==> config.mk <==
export PLATFORM = ihp-sg13g2
export DESIGN_NAME = seq_divider
export DESIGN_NICKNAME = d
export VERILOG_FILES = /design/src/rtl/alu_pkg.sv /design/src/rtl/div_step.sv /design/src/rtl/seq_divider.sv
export SDC_FILE = /design/constraint.sdc
export NUM_CORES = 1
export LEC_CHECK = 0
export BUFFER_PORTS_ARGS = -buffer_cell sg13g2_buf_2
export CELL_PAD_IN_SITES_DETAIL_PLACEMENT = 1
export CELL_PAD_IN_SITES_GLOBAL_PLACEMENT = 1
export CORE_MARGIN = 20
export CORE_UTILIZATION = 25
export CTS_BUF_LIST = sg13g2_buf_4
export CTS_CLUSTER_DIAMETER = 80
export DETAILED_ROUTE_END_ITERATION = 16
export PLACE_DENSITY_LB_ADDON = 0.1
export SLEW_MARGIN = 20
export SYNTH_ARGS = -nofsm -noshare
export SYNTH_HDL_FRONTEND = slang
export SYNTH_HIERARCHICAL = 1
export SYNTH_SLANG_ARGS = --single-unit
==> constraint.sdc <==
create_clock -name clk -period 2.1 [get_ports clk]
set_clock_uncertainty 0.15 [all_clocks]
set_input_delay 0.105 -clock clk [delete_from_list [all_inputs] [get_ports clk]]
set_output_delay 0.105 -clock clk [all_outputs]
set_load 0.02 [all_outputs]
==> src/rtl/alu_pkg.sv <==
// Shared ALU definitions for the sequential divider.
//   - DIV_WIDTH     : default operand/result width.
//   - DIV_ZERO_QUOT : quotient reported for a zero divisor (all ones).
//   - div_state_e   : divider FSM encoding (idle / iterating / result pulse).
//   - cla4()        : 4-bit carry-lookahead add slice, {carry_out, sum}.
package alu_pkg;

   localparam int unsigned DIV_WIDTH = 32;
   localparam logic [DIV_WIDTH-1:0] DIV_ZERO_QUOT = '1;

   typedef enum logic [1:0] {
      StIdle = 2'd0,
      StCalc = 2'd1,
      StDone = 2'd2
   } div_state_e;

   // Same slice structure as the adder datapath: full lookahead inside 4 bits.
   function automatic logic [4:0] cla4(input logic [3:0] a, input logic [3:0] b,
                                       input logic cin);
      logic [3:0] g;
      logic [3:0] p;
      logic [4:0] c;
      g    = a & b;
      p    = a ^ b;
      c[0] = cin;
      c[1] = g[0] | (p[0] & cin);
      c[2] = g[1] | (p[1] & g[0]) | (p[1] & p[0] & cin);
      c[3] = g[2] | (p[2] & g[1]) | (p[2] & p[1] & g[0]) | (p[2] & p[1] & p[0] & cin);
      c[4] = g[3] | (p[3] & g[2]) | (p[3] & p[2] & g[1]) | (p[3] & p[2] & p[1] & g[0])
           | ((&p) & cin);
      return {c[4], p ^ c[3:0]};
   endfunction

endpackage

==> src/rtl/div_step.sv <==
// One restoring-division iteration, purely combinational.
//   i_rem_acc / i_quo_acc : current partial remainder / quotient working register
//   i_divisor             : latched divisor
//   o_rem_acc / o_quo_acc : working register after shift and trial subtract
module div_step
   import alu_pkg::*;
#(
   parameter int unsigned WIDTH = DIV_WIDTH
) (
   input  logic [WIDTH-1:0] i_rem_acc,
   input  logic [WIDTH-1:0] i_quo_acc,
   input  logic [WIDTH-1:0] i_divisor,
   output logic [WIDTH-1:0] o_rem_acc,
   output logic [WIDTH-1:0] o_quo_acc
);

   // Trial subtract is WIDTH+1 bits, padded up to whole 4-bit slices.
   localparam int unsigned NSLICE = (WIDTH + 4) / 4;
   localparam int unsigned NBITS  = 4 * NSLICE;

   logic [NBITS-1:0] w_a;
   logic [NBITS-1:0] w_b_n;
   logic [NBITS-1:0] w_sum;
   logic [NSLICE:0]  w_carry;
   logic             w_no_borrow;
   logic             w_unused_sum;

   // Shifted remainder keeps the bit that falls out of rem_acc, so a set MSB
   // can never produce a false borrow.
   assign w_a        = NBITS'({i_rem_acc, i_quo_acc[WIDTH-1]});
   assign w_b_n      = ~NBITS'(i_divisor);
   assign w_carry[0] = 1'b1;

   for (genvar s = 0; s < NSLICE; s++) begin : g_slice
      assign {w_carry[s+1], w_sum[4*s +: 4]} = cla4(w_a[4*s +: 4], w_b_n[4*s +: 4], w_carry[s]);
   end

   // A + ~B + 1 carries out exactly when A >= B.
   assign w_no_borrow  = w_carry[NSLICE];
   assign w_unused_sum = ^w_sum[NBITS-1:WIDTH];

   // On success the difference is below the divisor, so it fits WIDTH bits.
   assign o_rem_acc = w_no_borrow ? w_sum[WIDTH-1:0] : w_a[WIDTH-1:0];
   assign o_quo_acc = {i_quo_acc[WIDTH-2:0], w_no_borrow};

endmodule

==> src/rtl/seq_divider.sv <==
// Multi-cycle unsigned restoring divider with start/done handshake.
//   clk, rst_n          : clock, asynchronous active-low reset
//   start               : request, accepted only in idle or the done cycle
//   dividend, divisor   : operands, captured on the accepting edge
//   busy                : high during the WIDTH iteration cycles
//   done                : one-cycle pulse, results valid in that cycle
//   quotient, remainder : results, held until the next accepted start
//   div_by_zero         : captured divisor was zero (quotient all ones)
module seq_divider
   import alu_pkg::*;
#(
   parameter int unsigned WIDTH = DIV_WIDTH,
   parameter int unsigned CNT_W = 6
) (
   input  logic             clk,
   input  logic             rst_n,
   input  logic             start,
   input  logic [WIDTH-1:0] dividend,
   input  logic [WIDTH-1:0] divisor,
   output logic             busy,
   output logic             done,
   output logic [WIDTH-1:0] quotient,
   output logic [WIDTH-1:0] remainder,
   output logic             div_by_zero
);

   div_state_e       r_state, w_state_d;
   logic [CNT_W-1:0] r_cnt, w_cnt_d;
   logic [WIDTH-1:0] r_divisor, w_divisor_d;
   logic [WIDTH-1:0] r_rem_acc, w_rem_acc_d;
   logic [WIDTH-1:0] r_quo_acc, w_quo_acc_d;
   logic [WIDTH-1:0] r_quotient, w_quotient_d;
   logic [WIDTH-1:0] r_remainder, w_remainder_d;
   logic             r_dbz, w_dbz_d;

   logic [WIDTH-1:0] w_step_rem;
   logic [WIDTH-1:0] w_step_quo;
   logic             w_accept;
   logic             w_zero_in;
   logic             w_last;

   assign w_accept  = start && (r_state == StIdle || r_state == StDone);
   assign w_zero_in = (divisor == '0);
   assign w_last    = (r_cnt == CNT_W'(1));

   div_step #(
      .WIDTH (WIDTH)
   ) u_step (
      .i_rem_acc (r_rem_acc),
      .i_quo_acc (r_quo_acc),
      .i_divisor (r_divisor),
      .o_rem_acc (w_step_rem),
      .o_quo_acc (w_step_quo)
   );

   // State register
   always_ff @(posedge clk or negedge rst_n) begin
      if (!rst_n) r_state <= StIdle;
      else        r_state <= w_state_d;
   end

   // Next-state logic
   always_comb begin
      w_state_d = r_state;
      case (r_state)
         StIdle, StDone: begin
            if (w_accept) w_state_d = w_zero_in ? StDone : StCalc;
            else          w_state_d = StIdle;
         end
         StCalc:  if (w_last) w_state_d = StDone;
         default: w_state_d = StIdle;
      endcase
   end

   // Outputs
   always_comb begin
      busy = (r_state == StCalc);
      done = (r_state == StDone);
   end

   // Datapath next-state
   always_comb begin
      w_cnt_d       = r_cnt;
      w_divisor_d   = r_divisor;
      w_rem_acc_d   = r_rem_acc;
      w_quo_acc_d   = r_quo_acc;
      w_quotient_d  = r_quotient;
      w_remainder_d = r_remainder;
      w_dbz_d       = r_dbz;
      if (w_accept) begin
         w_divisor_d = divisor;
         w_rem_acc_d = '0;
         w_quo_acc_d = dividend;
         w_dbz_d     = w_zero_in;
         if (w_zero_in) begin
            w_quotient_d  = {WIDTH{DIV_ZERO_QUOT[0]}};
            w_remainder_d = dividend;
            w_cnt_d       = '0;
         end else begin
            w_cnt_d = CNT_W'(WIDTH);
         end
      end else if (r_state == StCalc) begin
         w_rem_acc_d = w_step_rem;
         w_quo_acc_d = w_step_quo;
         w_cnt_d     = r_cnt - CNT_W'(1);
         if (w_last) begin
            w_quotient_d  = w_step_quo;
            w_remainder_d = w_step_rem;
         end
      end
   end

   always_ff @(posedge clk or negedge rst_n) begin
      if (!rst_n) begin
         r_cnt       <= '0;
         r_divisor   <= '0;
         r_rem_acc   <= '0;
         r_quo_acc   <= '0;
         r_quotient  <= '0;
         r_remainder <= '0;
         r_dbz       <= 1'b0;
      end else begin
         r_cnt       <= w_cnt_d;
         r_divisor   <= w_divisor_d;
         r_rem_acc   <= w_rem_acc_d;
         r_quo_acc   <= w_quo_acc_d;
         r_quotient  <= w_quotient_d;
         r_remainder <= w_remainder_d;
         r_dbz       <= w_dbz_d;
      end
   end

   assign quotient    = r_quotient;
   assign remainder   = r_remainder;
   assign div_by_zero = r_dbz;

endmodule

======== Yosys cells after proc, flatten, opt, wreduce, memory -nomap -nowiden ========
Cells that the tools add are included.
Widths: inputs -> output; s select.
storage, ports and cells
  flip-flop bits (word level) ............. 169
  input port bits ......................... 67
  output and inout bits ................... 67
  logic and storage cells ................. 284
operators by class
  reduce and logical (&&, ||, !) cells .... 17
  eq/ne operators ......................... 5
  bitwise logic cells ..................... 233
  add/subtract/negate cells ............... 1
  mux-type cells .......................... 20
operators with widths
  operator             number
  $mux 32              13
  $and 1x1->1          122
  $or 1x1->1           84
  $xor 4x4->4          16
  $not 32->36          1
  $reduce_and 4->1     9
  $and 4x4->4          8
  $logic_not 32->1     1
  $mux 6               3
  $eq 6x1->1 const B   1
  $mux 2               3
  $sub 6x1->6 const B  1
  $and 1x4->4          1
  $ne 2x1->1 const B   2
  $pmux 2 s2           1
  $reduce_bool 2->1    2
  $xor 1x4->4          1
  $reduce_and 3->1     1
  $eq 2x1->1 const B   1
  $eq 2x2->1 const B   1
  $logic_not 2->1      1
  $reduce_or 2->1      1
  $logic_and 1x1->1    1
  $logic_or 1x1->1     1

======== Depth between registers and ports, before layout ========
Gate-level depths: netlist (run 1).
  word-level depth ........................ 27
  depth in mapped cells ................... 17
  mapped depth without buffers ............ 12

======== Hierarchy ========
Netlist (run 1), hierarchy kept.
modules (own cells, without submodules)
  module       seq. area each (um^2)  area an instance (um^2)  times used  cells an instance
  seq_divider  8279.1                 13270.5                  1           685
  div_step     0.0                    4543.1                   1           450

======== Worst setup path after synthesis (run 1) ========
Ideal clock, no wire load.
  path type ............................... reg-to-reg
  start ................................... register r_rem_acc[13]
  end ..................................... register r_remainder[18], in the netlist remainder[18]
  data required time ...................... 1.812 ns
  setup slack ............................. -0.201 ns
  buffers on the path ..................... 4
  period minus slack after synthesis ...... 2.301 ns
  cell stages (with the launch flop) ...... 17
  library setup time ...................... 0.138 ns
  data arrival time ....................... 2.013 ns
  cell sequence ........................... dfrbpq_1 > buf_8 > nand2b_1 > nand4_1 > or3_1 > a221oi_1 > nand2b_1 > buf_4 > and2_2 > buf_8 > a221oi_1 > nor4_2 > buf_8 > o21ai_1 > xnor2_1 > inv_1 > a221oi_1
on the way
  word-level cells in the longest chain between the ends .. 20
  elaborated cells on any way between the ends .. 30
  those cells by class .................... mux (4); bitwise (25); reduce/logical (1)
RTL lines
  element                                                         line                          source
  start: declaration                                              seq_divider.sv:30             logic [WIDTH-1:0] r_rem_acc, w_rem_acc_d;
  start signal: assignment                                        seq_divider.sv:125            r_rem_acc <= w_rem_acc_d;
  $and 4x4->4 / $xor 4x4->4 (equally long branches)               alu_pkg.sv:23, alu_pkg.sv:24
  $and 1x1->1                                                     alu_pkg.sv:29                 c[4] = g[3] | (p[3] & g[2]) | (p[3] & p[2] & g[1]) | (p[3] & p[2] & p[1] & g[0])
  $or 1x1->1 / $and 1x1->1 (equally long branches) (2 in series)  alu_pkg.sv:29
  $or 1x1->1                                                      alu_pkg.sv:29
  $or 1x1->1 (*)                                                  alu_pkg.sv:30                 | ((&p) & cin);
  $and 1x1->1                                                     alu_pkg.sv:30
  $or 1x1->1                                                      alu_pkg.sv:30
  $and 1x1->1                                                     alu_pkg.sv:30
  [... 4 more ...]                                                n/a
  $or 1x1->1                                                      alu_pkg.sv:30
  $and 1x1->1                                                     alu_pkg.sv:30
  $or 1x1->1                                                      alu_pkg.sv:30
  $mux 32 (*)                                                     div_step.sv:43                assign o_rem_acc = w_no_borrow ? w_sum[WIDTH-1:0] : w_a[WIDTH-1:0];
  named net w_step_rem[18]                                        seq_divider.sv:36             logic [WIDTH-1:0] w_step_rem;
  $mux 32 (*)                                                     seq_divider.sv:106            if (w_last) begin
  $mux 32 (*)                                                     seq_divider.sv:102            end else if (r_state == StCalc) begin
  $mux 32 (*)                                                     seq_divider.sv:90             if (w_accept) begin
  end signal: assignment                                          seq_divider.sv:128            r_remainder <= w_remainder_d;
  end: declaration                                                seq_divider.sv:33             logic [WIDTH-1:0] r_remainder, w_remainder_d;
The timed path passes the listed nets; every way through them passes the cells marked *. The select of a mux whose other input is x is not followed.
A chain may end at the register's enable or synchronous reset.

======== Worst setup path after layout (run 1) ========
  start ................................... register r_divisor[6]
  end ..................................... register r_rem_acc[15]
on the way
  word-level cells in the longest chain between the ends .. 24
  elaborated cells on any way between the ends .. 34
  those cells by class .................... mux (3); bitwise (30); reduce/logical (1)
RTL lines
  element                                                         line                          source
  start: declaration                                              seq_divider.sv:29             logic [WIDTH-1:0] r_divisor, w_divisor_d;
  start signal: assignment                                        seq_divider.sv:124            r_divisor <= w_divisor_d;
  $not 32->36 (*)                                                 div_step.sv:31                assign w_b_n = ~NBITS'(i_divisor);
  $and 4x4->4 / $xor 4x4->4 (equally long branches)               alu_pkg.sv:23, alu_pkg.sv:24
  $and 1x1->1                                                     alu_pkg.sv:29
  $or 1x1->1 / $and 1x1->1 (equally long branches) (2 in series)  alu_pkg.sv:29
  $or 1x1->1                                                      alu_pkg.sv:29
  $or 1x1->1 (*)                                                  alu_pkg.sv:30
  $and 1x1->1 (*)                                                 alu_pkg.sv:30
  $or 1x1->1 (*)                                                  alu_pkg.sv:30
  [... 8 more ...]                                                n/a
  $and 1x1->1                                                     alu_pkg.sv:30
  $or 1x1->1                                                      alu_pkg.sv:30
  $and 1x1->1                                                     alu_pkg.sv:30
  $or 1x1->1                                                      alu_pkg.sv:30
  $mux 32 (*)                                                     div_step.sv:43
  named net w_step_rem[15]                                        seq_divider.sv:36
  $mux 32 (*)                                                     seq_divider.sv:102
  $mux 32 (*)                                                     seq_divider.sv:90
Marked as above.

==> results of run 1 <==
-- metrics by stage --
stage / TNS, ns / util, %
global route: -31.43 / 32.8
global placement: -22.56 / 29.4
CTS: -22.53 / 32.5
floorplan: -7.29 / -
finish: -17.66 / 32.8
detailed placement: -26.64 / 29.4
-- worst paths after layout --
check,from,endpoint,slack (ns)
hold / removal,dividend[0],r_quo_acc[0],0.11
hold reg to reg,r_quo_acc[0],r_quo_acc[0],0.15
min in group asynchronous,rst_n,r_divisor[2],0.34
max in group asynchronous,rst_n,remainder[28],0.91
setup reg to reg,r_divisor[6],r_rem_acc[15],-0.36
setup / recovery,r_divisor[6],r_rem_acc[15],-0.36
-- cell families after synthesis --
kind of cell	Yosys count
AND/OR/NAND/NOR	410
AO/OA/AOI/OAI	254
flip-flops	169
XOR/XNOR	59
multiplexers	34
buffers and inverters	209
-- sequential cells by signal, indices dropped and copies added (netlist names) --
register,count
div_by_zero,1
r_state,2
r_quo_acc,32
r_rem_acc,32
r_divisor,32
quotient,32
remainder,32
r_cnt,6
-- critical path: stages, from the launching register on --
cell	delay, ns
dfrbpq_2	0.20
nand2b_2	0.10
buf_2	0.09
o21ai_1	0.08
a21o_1	0.16
nor3_2	0.18
nand4_1	0.12
buf_2	0.11
and2_2	0.10
a221oi_1	0.19
buf_1	0.13
nor4_2	0.04
buf_2	0.12
buf_1	0.09
o21ai_1	0.12
xnor2_1	0.17
buf_1	0.11
a22oi_1	0.06
inv_1	0.04
-- power groups by stage --
stage,logic [mW],clock network [mW],registers [mW]
3_3_place_gp,8.59,0,7.35
3_5_place_dp,8.63,0,7.34
5_1_grt,10.3,1.94,7.44
4_1_cts,9.19,1.80,7.31
2_1_floorplan,5.35,0,7.36
6_report,9.23,1.75,7.27
-- routing by layer --
metal,global-route usage [%],vias to the layer above,share of wire (%)
Metal3,11.7,47,45
Metal1,-,5019,-
Metal4,0,0,0.68
Metal2,17.4,4401,55
Metal5,0,-,0
-- cell type report --
class	count	area [µm²]	share of cell area (%)
Sequential cell	169	8300	36.5
Multi-Input combinational cell	757	7970	35.0
Timing Repair Buffer	553	5190	22.8
Clock buffer	49	711	3.12
Inverter	102	561	2.46
Clock inverter	9	49.0	0.215
-- layout by cell type (no fill, tap or decap), types with 29 or more instances in the layout --
cell	count
xnor2_1	54
o21ai_1	49
buf_4	55
buf_1	293
a21oi_1	29
buf_2	175
a22oi_1	100
mux2_1	34
a221oi_1	50
dlygate4sd3_1	66
inv_1	108
dfrbpq_1	156
nand2b_1	32
nor2_1	141
nand2_1	94
-- timing repair --
item	4_1_cts	5_1_grt
pin swaps	53	43
hold endpoints to repair	105	0
hold buffers	66	0
resized for setup	31	26
endpoints found under the setup margin	66	67
setup buffers	28	15
==> out/qor.txt, run 1 <==
Synthesized area = 0.0178 mm²
Logic pwr share = 50.6%
Crit path kind = register to register
Total grt overflow = 0
Placed instance area = 0.0204 mm²
Fin. max-slew vios = 0
Post-route cell area = 0.0228 mm²
RePlAce Congestion = 0.497
Gr usage total = 7.14%
Final hold slack = 0.113 ns
Hold Path Cell Cnt = 4
Status = finished with violations
Crit start category = register
Tmin final = 2.46 ns
Failing checks = fanout limit, setup timing
Vias per std cell = 5.78
Antenna Cells = 0
Post-synthesis compound-gate area fraction = 15.8%
Clock Power Share = 9.6%
Power per cell area = 801 mW/mm²
Most frequent cell after synthesis = dfrbpq_1
CTS buffer count = 49
Finished Layout Cells = 1639
Synth area leaders = dfrbpq_1, nor2_1, a22oi_1
WL/cell = 31.5 µm
Area share of and/or/nand/nor cells after synthesis = 19.7%
Initial core utilization = 25.6%
Final hold violations = 0
Fillers = 5080
Tapcells = 0
DR pass1 iterations = 4
Main combinational cell family by area after synthesis = simple AND/OR/NAND/NOR gates
Clock Pin Slew Worst Setup and Hold Paths = 0.05 ns
CP Data Required Time = 2.26 ns
Initial DRC Count = 318
Worst VDD drop = 10.1 mV
Clk sinks = 169
Cells after synthesis = 1135
Synth top area share = 46.5%
Critical Path AT = 2.62 ns
Sequential area share after synthesis = 46.5%
Sequential power share = 39.9%
Most common flop cell mapped by yosys = dfrbpq_1
Placed cells = 1479
Port Buffers = 133
Area growth, synth to finish = 27.8%
CTS max path bufs = 3
Post-synth top cells = dfrbpq_1, nor2_1, inv_1
Sw Ratio = 36.4%
Pin count of the biggest net entering global routing = 17
Synthesized area per cell = 15.7 µm²
Num rows = 69
Layout cell share with drive strength beyond 1 = 18.6%
Clock Latency Late Sink = 0.42 ns
TritonCTS clock tree = built
MaxCap Viol Count = 0
Post-synthesis cell type count = 35
P_int = 11.6 mW
Metal4 WL = 353 µm
Wl on Metal2 = 28100 µm
Full die area = 0.0942 mm²
Xor/xnor cell area share of the yosys netlist = 4.81%
WL final = 51600 µm
Total power = 18.3 mW
Ys Warns = 4
RSZ-0062 raised after global routing = yes
Endpoints failing setup = 66
Worst setup margin = -0.364 ns
First-pass GRT wire length = 76500 µm
Nets = 1699
Remaining DRCs = 0
Switching pwr = 6.64 mW
Post-DP HPWL = 41200 µm
Worst r2r path cells = 18
HP Class = primary input to register
Num ports = 134
Worst-margin pin slew = 0.294 ns
Die width = 307 µm
Slew HR = 88.3%
Seq cells post-synth = 169
Leak = 2900 nW
Crit Path Max Fanout = 4
Synth Net Count = 1202
Number of max-fanout violations in the final report = 1
Post-route ant nets = 0
Tcrit/Tclk final = 117%
Clk root buf = buf_4
Vias in the first global route = 10.5k
H-tree levels = 5
Core area = 0.0695 mm²
Vias = 9467
Die height = 307 µm
Initial antenna violation count = 0
Fmax = 0.406 GHz
Cell taking the most area after synthesis = dfrbpq_1
Pre-CTS setup slack = -0.516 ns
Critical path capture point type = register
Routed length on Metal3 = 23100 µm
Post-synthesis mux area share = 3.46%
No activity file was read; power rests on OpenSTA's default activity.
==> inputs of run 2 (changes only) <==
- CTS_BUF_LIST: sg13g2_buf_4 -> sg13g2_buf_8
==> run 2 against run 1 <==
The flow still finishes with violations (fanout limit, setup timing). Sequential power about the same. Utilization rose by 0.47 points. Critical path depth fell by 1. Combinational power decreased by 0.4%. Register-to-register slack hardly changed. Count of clock-buffer cells in the layout did not move. Worst hold slack worse by 0.035 ns. Routed wire length fell by 0.62%. Critical endpoint is now remainder[20]. Largest cell class unchanged. Highest routed layer unchanged.
==> out/qor.txt, run 2 (synthesis results as in run 1) <==
Crit path kind = register to register
Setup TNS Final = -17.24 ns
Commonest cells after routing, fill and taps aside = buf_1, buf_2, dfrbpq_1, nor2_1, inv_1
Nets = 1686
Total grt overflow = 0
Pin count of the biggest net entering global routing = 17
Vias = 9411
Full die area = 0.0942 mm²
Endpoints failing setup = 66
Initial core utilization = 25.6%
HP Class = primary input to asynchronous set/reset pin
WL/cell = 31.5 µm
MaxCap Viol Count = 0
Crit Path Max Fanout = 4
Port Buffers = 133
Worst setup margin = -0.373 ns
H-tree levels = 5
Failing checks = fanout limit, setup timing
Power per cell area = 832 mW/mm²
Post-route ant nets = 0
Critical path capture point type = register
Tapcells = 0
Layout cell share with drive strength beyond 1 = 18.1%
Worst-margin pin slew = 0.297 ns
RSZ-0062 raised after global routing = yes
Num ports = 134
Worst r2r path cells = 17
Fmax = 0.404 GHz
Fin. max-slew vios = 0
Initial antenna violation count = 0
Vias in the first global route = 10.5k
WL final = 51200 µm
Worst VDD drop = 11.0 mV
Antenna Cells = 0
Critical Path AT = 2.50 ns
Initial DRC Count = 296
Clock Pin Slew Worst Setup and Hold Paths = 0.03 ns
CP Data Required Time = 2.13 ns
Clk root buf = buf_8
Slew HR = 88.2%
Tmin final = 2.47 ns
Crit start category = register
Fillers = 5059
CTS max path bufs = 3
Post-DP HPWL = 41200 µm
Area growth, synth to finish = 29.7%
Clk sinks = 169
Final hold violations = 0
Most common cell after layout, fill and taps aside = buf_1
Pre-CTS setup slack = -0.516 ns
Sequential cell area = 0.00830 mm²
Worst R2R Setup Slack = -0.37 ns
TritonCTS clock tree = built
Placed instance area = 0.0204 mm²
Reg-to-Reg Start = r_divisor[6]
Post-route cell area = 0.0231 mm²
Tcrit/Tclk final = 118%
Reg-to-reg endpoint = remainder[20]
Area occupied by multi-input gates = 0.00794 mm²
Num rows = 69
Number of max-fanout violations in the final report = 1
First-pass GRT wire length = 76300 µm
Clock Latency Late Sink = 0.32 ns
DR pass1 iterations = 4
Leak = 2900 nW
RePlAce Congestion = 0.497
Status = finished with violations
Vias per std cell = 5.79
Die width = 307 µm
Die height = 307 µm
CTS buffer count = 49
Core area = 0.0695 mm²
Gr usage total = 7.11%
Remaining DRCs = 0
[run 2: cell count changes in the layout (fill, tap and decap cells not counted), sizes merged]
cell / before / now
buf: 536 / 525
dlygate4sd3: 66 / 64
[run 2: timing repair]
action | in CTS | in global routing
setup endpoints to repair | 66 | 66
hold buffers | 64 | 0
pin swaps | 44 | 33
resized for setup | 32 | 14
endpoints found under the hold margin | 96 | 0
setup buffers | 18 | 13
[run 2: layer usage]
layer | GRT usage [%] | vias up | share of wire [%] | wire length, µm
Metal1 | - | 4999 | - | -
Metal2 | 17.1 | 4378 | 54 | 27800
Metal3 | 11.8 | 34 | 45 | 23200
Metal4 | 0 | 0 | 0.51 | 263
Metal5 | 0 | - | 0 | 0
[run 2: worst max-delay path by stage]
stage	startpoint	slack, ns	depth (start not counted)	endpoint
6_report	r_divisor[6]	-0.37	17	remainder[20]
5_1_grt	r_divisor[6]	-0.57	17	remainder[4]
4_1_cts	r_quo_acc[31]	-0.40	15	r_rem_acc[19]
3_5_place_dp	r_rem_acc[14]	-0.52	14	remainder[24]
3_3_place_gp	r_divisor[6]	-0.43	14	r_rem_acc[20]
2_1_floorplan	r_rem_acc[13]	-0.19	16	remainder[4]
[run 2: layout make-up]
type,count,area share (%)
clock buffers,49,5.00
multi-input cells,757,34.4
flip-flops and latches,169,35.9
repair buffers,540,22.1
clock inverters,9,0.212
inverters,102,2.42
[run 2: through the flow]
step	utilization, %	hold WS (ns)	cells	total power, mW
6_report	33.2	0.0783	1626	19.2
5_1_grt	33.2	0.0931	1626	20.7
4_1_cts	33.0	0.0846	1616	19.3
3_5_place_dp	29.4	0.147	1479	16.0
3_3_place_gp	29.4	0.142	1479	15.9
2_1_floorplan	-	0.0520	1135	12.7
[run 2: worst max-delay path, stage by stage (launching register included)]
cell      delay [ns]
dfrbpq_2        0.19
nand2b_2        0.10
buf_1           0.08
nand4_1         0.13
buf_4           0.12
nor2_1          0.08
a22oi_1         0.10
buf_8           0.11
nand4_1         0.04
buf_2           0.09
and2_2          0.11
a221oi_1        0.11
or4_1           0.33
a221oi_1        0.23
or4_1           0.16
buf_4           0.11
nor2_2          0.03
a221oi_1        0.08
[run 2: report_power, final]
group	switching [mW]	internal (mW)
registers	0.778	6.51
logic	4.94	4.25
clock network	1.03	1.72
total	6.74	12.5
==> inputs of run 3 (changes only) <==
- PLACE_DENSITY_LB_ADDON: 0.1 -> 0.05
==> run 3 against run 2 <==
The run still ends with fanout limit, setup timing unresolved. Global-route usage up 0.27 points. Maximum frequency grew 2.6%. Worst hold slack got worse by 0.0053 ns. Routed wire length up 3.6%. Final cell count increased by 0.80%. Register-to-register slack better by 0.06 ns. Critical path depth up 2. Sequential power about the same. Die area is the same. Total power grew 1.1%. Combinational power increased by 2%. Largest cell class unchanged. Largest power group unchanged.
==> out/qor.txt, run 3 (synthesis results as in run 1) <==
RePlAce Congestion = 0.501
Tapcells = 0
Failing checks = fanout limit, setup timing
Post-layout util = 33.6%
TritonCTS clock tree = built
Clk sinks = 169
RSZ-0062 raised after global routing = yes
First-pass GRT wire length = 78800 µm
Crit Path Max Fanout = 5
Clock Latency Late Sink = 0.31 ns
Gr usage total = 7.38%
Pre-CTS setup slack = -0.443 ns
Crit start category = register
Clock Pin Slew Worst Setup and Hold Paths = 0.03 ns
Number of max-fanout violations in the final report = 1
DR pass1 iterations = 4
Vias = 9497
Reg-to-reg endpoint = remainder[14]
Critical Path AT = 2.44 ns
Endpoints failing setup = 66
Die width = 307 µm
Antenna Cells = 0
Hold Path Cell Cnt = 4
Switching pwr = 6.86 mW
Reg-to-Reg Start = r_rem_acc[23]
Commonest cells after routing, fill and taps aside = buf_1, buf_2, dfrbpq_1, nor2_1, inv_1
Num ports = 134
Tmin final = 2.41 ns
Sw Ratio = 35.3%
H-tree levels = 5
Final hold slack = 0.0730 ns
Layout cell share with drive strength beyond 1 = 18.5%
Port Buffers = 133
Clk root buf = buf_8
CP Data Required Time = 2.13 ns
CTS buffer count = 49
Post-DP HPWL = 42600 µm
Critical path capture point type = register
Status = finished with violations
Power per cell area = 833 mW/mm²
WL/cell = 32.4 µm
Vias in the first global route = 10.4k
Area growth, synth to finish = 31.0%
Placed cells = 1482
Fin. max-slew vios = 0
Crit path kind = register to register
Pin count of the biggest net entering global routing = 17
HP Class = primary input to register
Worst-margin pin slew = 0.395 ns
Full die area = 0.0942 mm²
Hold path endpoint = remainder[16]
Initial DRC Count = 275
Hold Startpoint = start
Sequential power share = 37.5%
Die height = 307 µm
Most common cell after layout, fill and taps aside = buf_1
Tcrit/Tclk final = 115%
Nets = 1699
CTS max path bufs = 3
Final hold violations = 0
WL final = 53100 µm
Initial antenna violation count = 0
P_int = 12.6 mW
Total grt overflow = 0
Worst R2R Setup Slack = -0.31 ns
Logic pwr share = 48.2%
Worst r2r path cells = 19
Worst setup margin = -0.311 ns
Core area = 0.0695 mm²
Slew HR = 84.3%
Fmax = 0.415 GHz
MaxCap Viol Count = 0
Worst VDD drop = 15.4 mV
Leak = 2890 nW
Clock Power Share = 14.3%
Initial core utilization = 25.6%
Num rows = 69
Finished Layout Cells = 1639
Vias per std cell = 5.79
Post-route ant nets = 0
Remaining DRCs = 0
[run 3: worst max path at each step]
stage | cells after the start | startpoint | to | slack, ns
3_5_place_dp | 15 | r_divisor[6] | remainder[23] | -0.44
5_1_grt | 18 | r_rem_acc[23] | remainder[18] | -0.48
3_3_place_gp | 14 | r_rem_acc[23] | remainder[22] | -0.45
4_1_cts | 18 | r_rem_acc[23] | remainder[18] | -0.29
2_1_floorplan | 16 | r_rem_acc[13] | remainder[4] | -0.19
6_report | 19 | r_rem_acc[23] | remainder[14] | -0.31
[run 3: power groups by stage]
stage | combinational, mW | sequential (mW) | clock, mW
5_1_grt | 10.4 | 7.46 | 2.98
2_1_floorplan | 5.35 | 7.36 | 0
3_5_place_dp | 8.55 | 7.34 | 0
3_3_place_gp | 8.52 | 7.36 | 0
6_report | 9.37 | 7.28 | 2.78
4_1_cts | 9.32 | 7.32 | 2.84
[run 3: layout make-up]
class	count	area, µm²
clock buffer	49	1160
clock inverter	9	49.0
fill	5061	46100
inverter	102	559
multi-input combinational	757	7990
sequential	169	8300
timing repair buffer	553	5280
[run 3: what timing repair did]
item,CTS,global route
hold endpoints to repair,97,0
pin swaps,62,43
setup buffers,23,17
endpoints found under the setup margin,66,66
hold buffers,65,0
gates resized for setup,43,20
[run 3: critical path: stages (launching register included)]
cell and delay [ns]:
dfrbpq_2 0.19, nor2b_2 0.10, buf_2 0.09, nor4_2 0.13
buf_2 0.12, and2_2 0.12, and3_1 0.11, and4_1 0.14
a221oi_1 0.04, buf_2 0.11, a221oi_1 0.13, buf_2 0.13
nor4_2 0.05, buf_8 0.10, buf_16 0.08, buf_1 0.06
o21ai_1 0.10, xnor2_1 0.15, nor2_2 0.07, a221oi_1 0.08
[run 3: routing by layer]
layer	wire [µm]	GRT usage, %	vias to the layer above
Metal1	-	-	5033
Metal2	29200	18.0	4415
Metal3	23600	12.0	49
Metal4	247	0.0409	0
Metal5	0	0	-
[run 3: through the flow]
stage,total power [mW],setup TNS (ns),area [µm²]
after floorplan,12.7,-7.29,17900
after global placement,15.9,-22.91,20500
after detailed placement,15.9,-23.36,20500
after CTS,19.5,-14.19,23200
after global routing,20.9,-26.44,23300
final,19.4,-14.29,23300
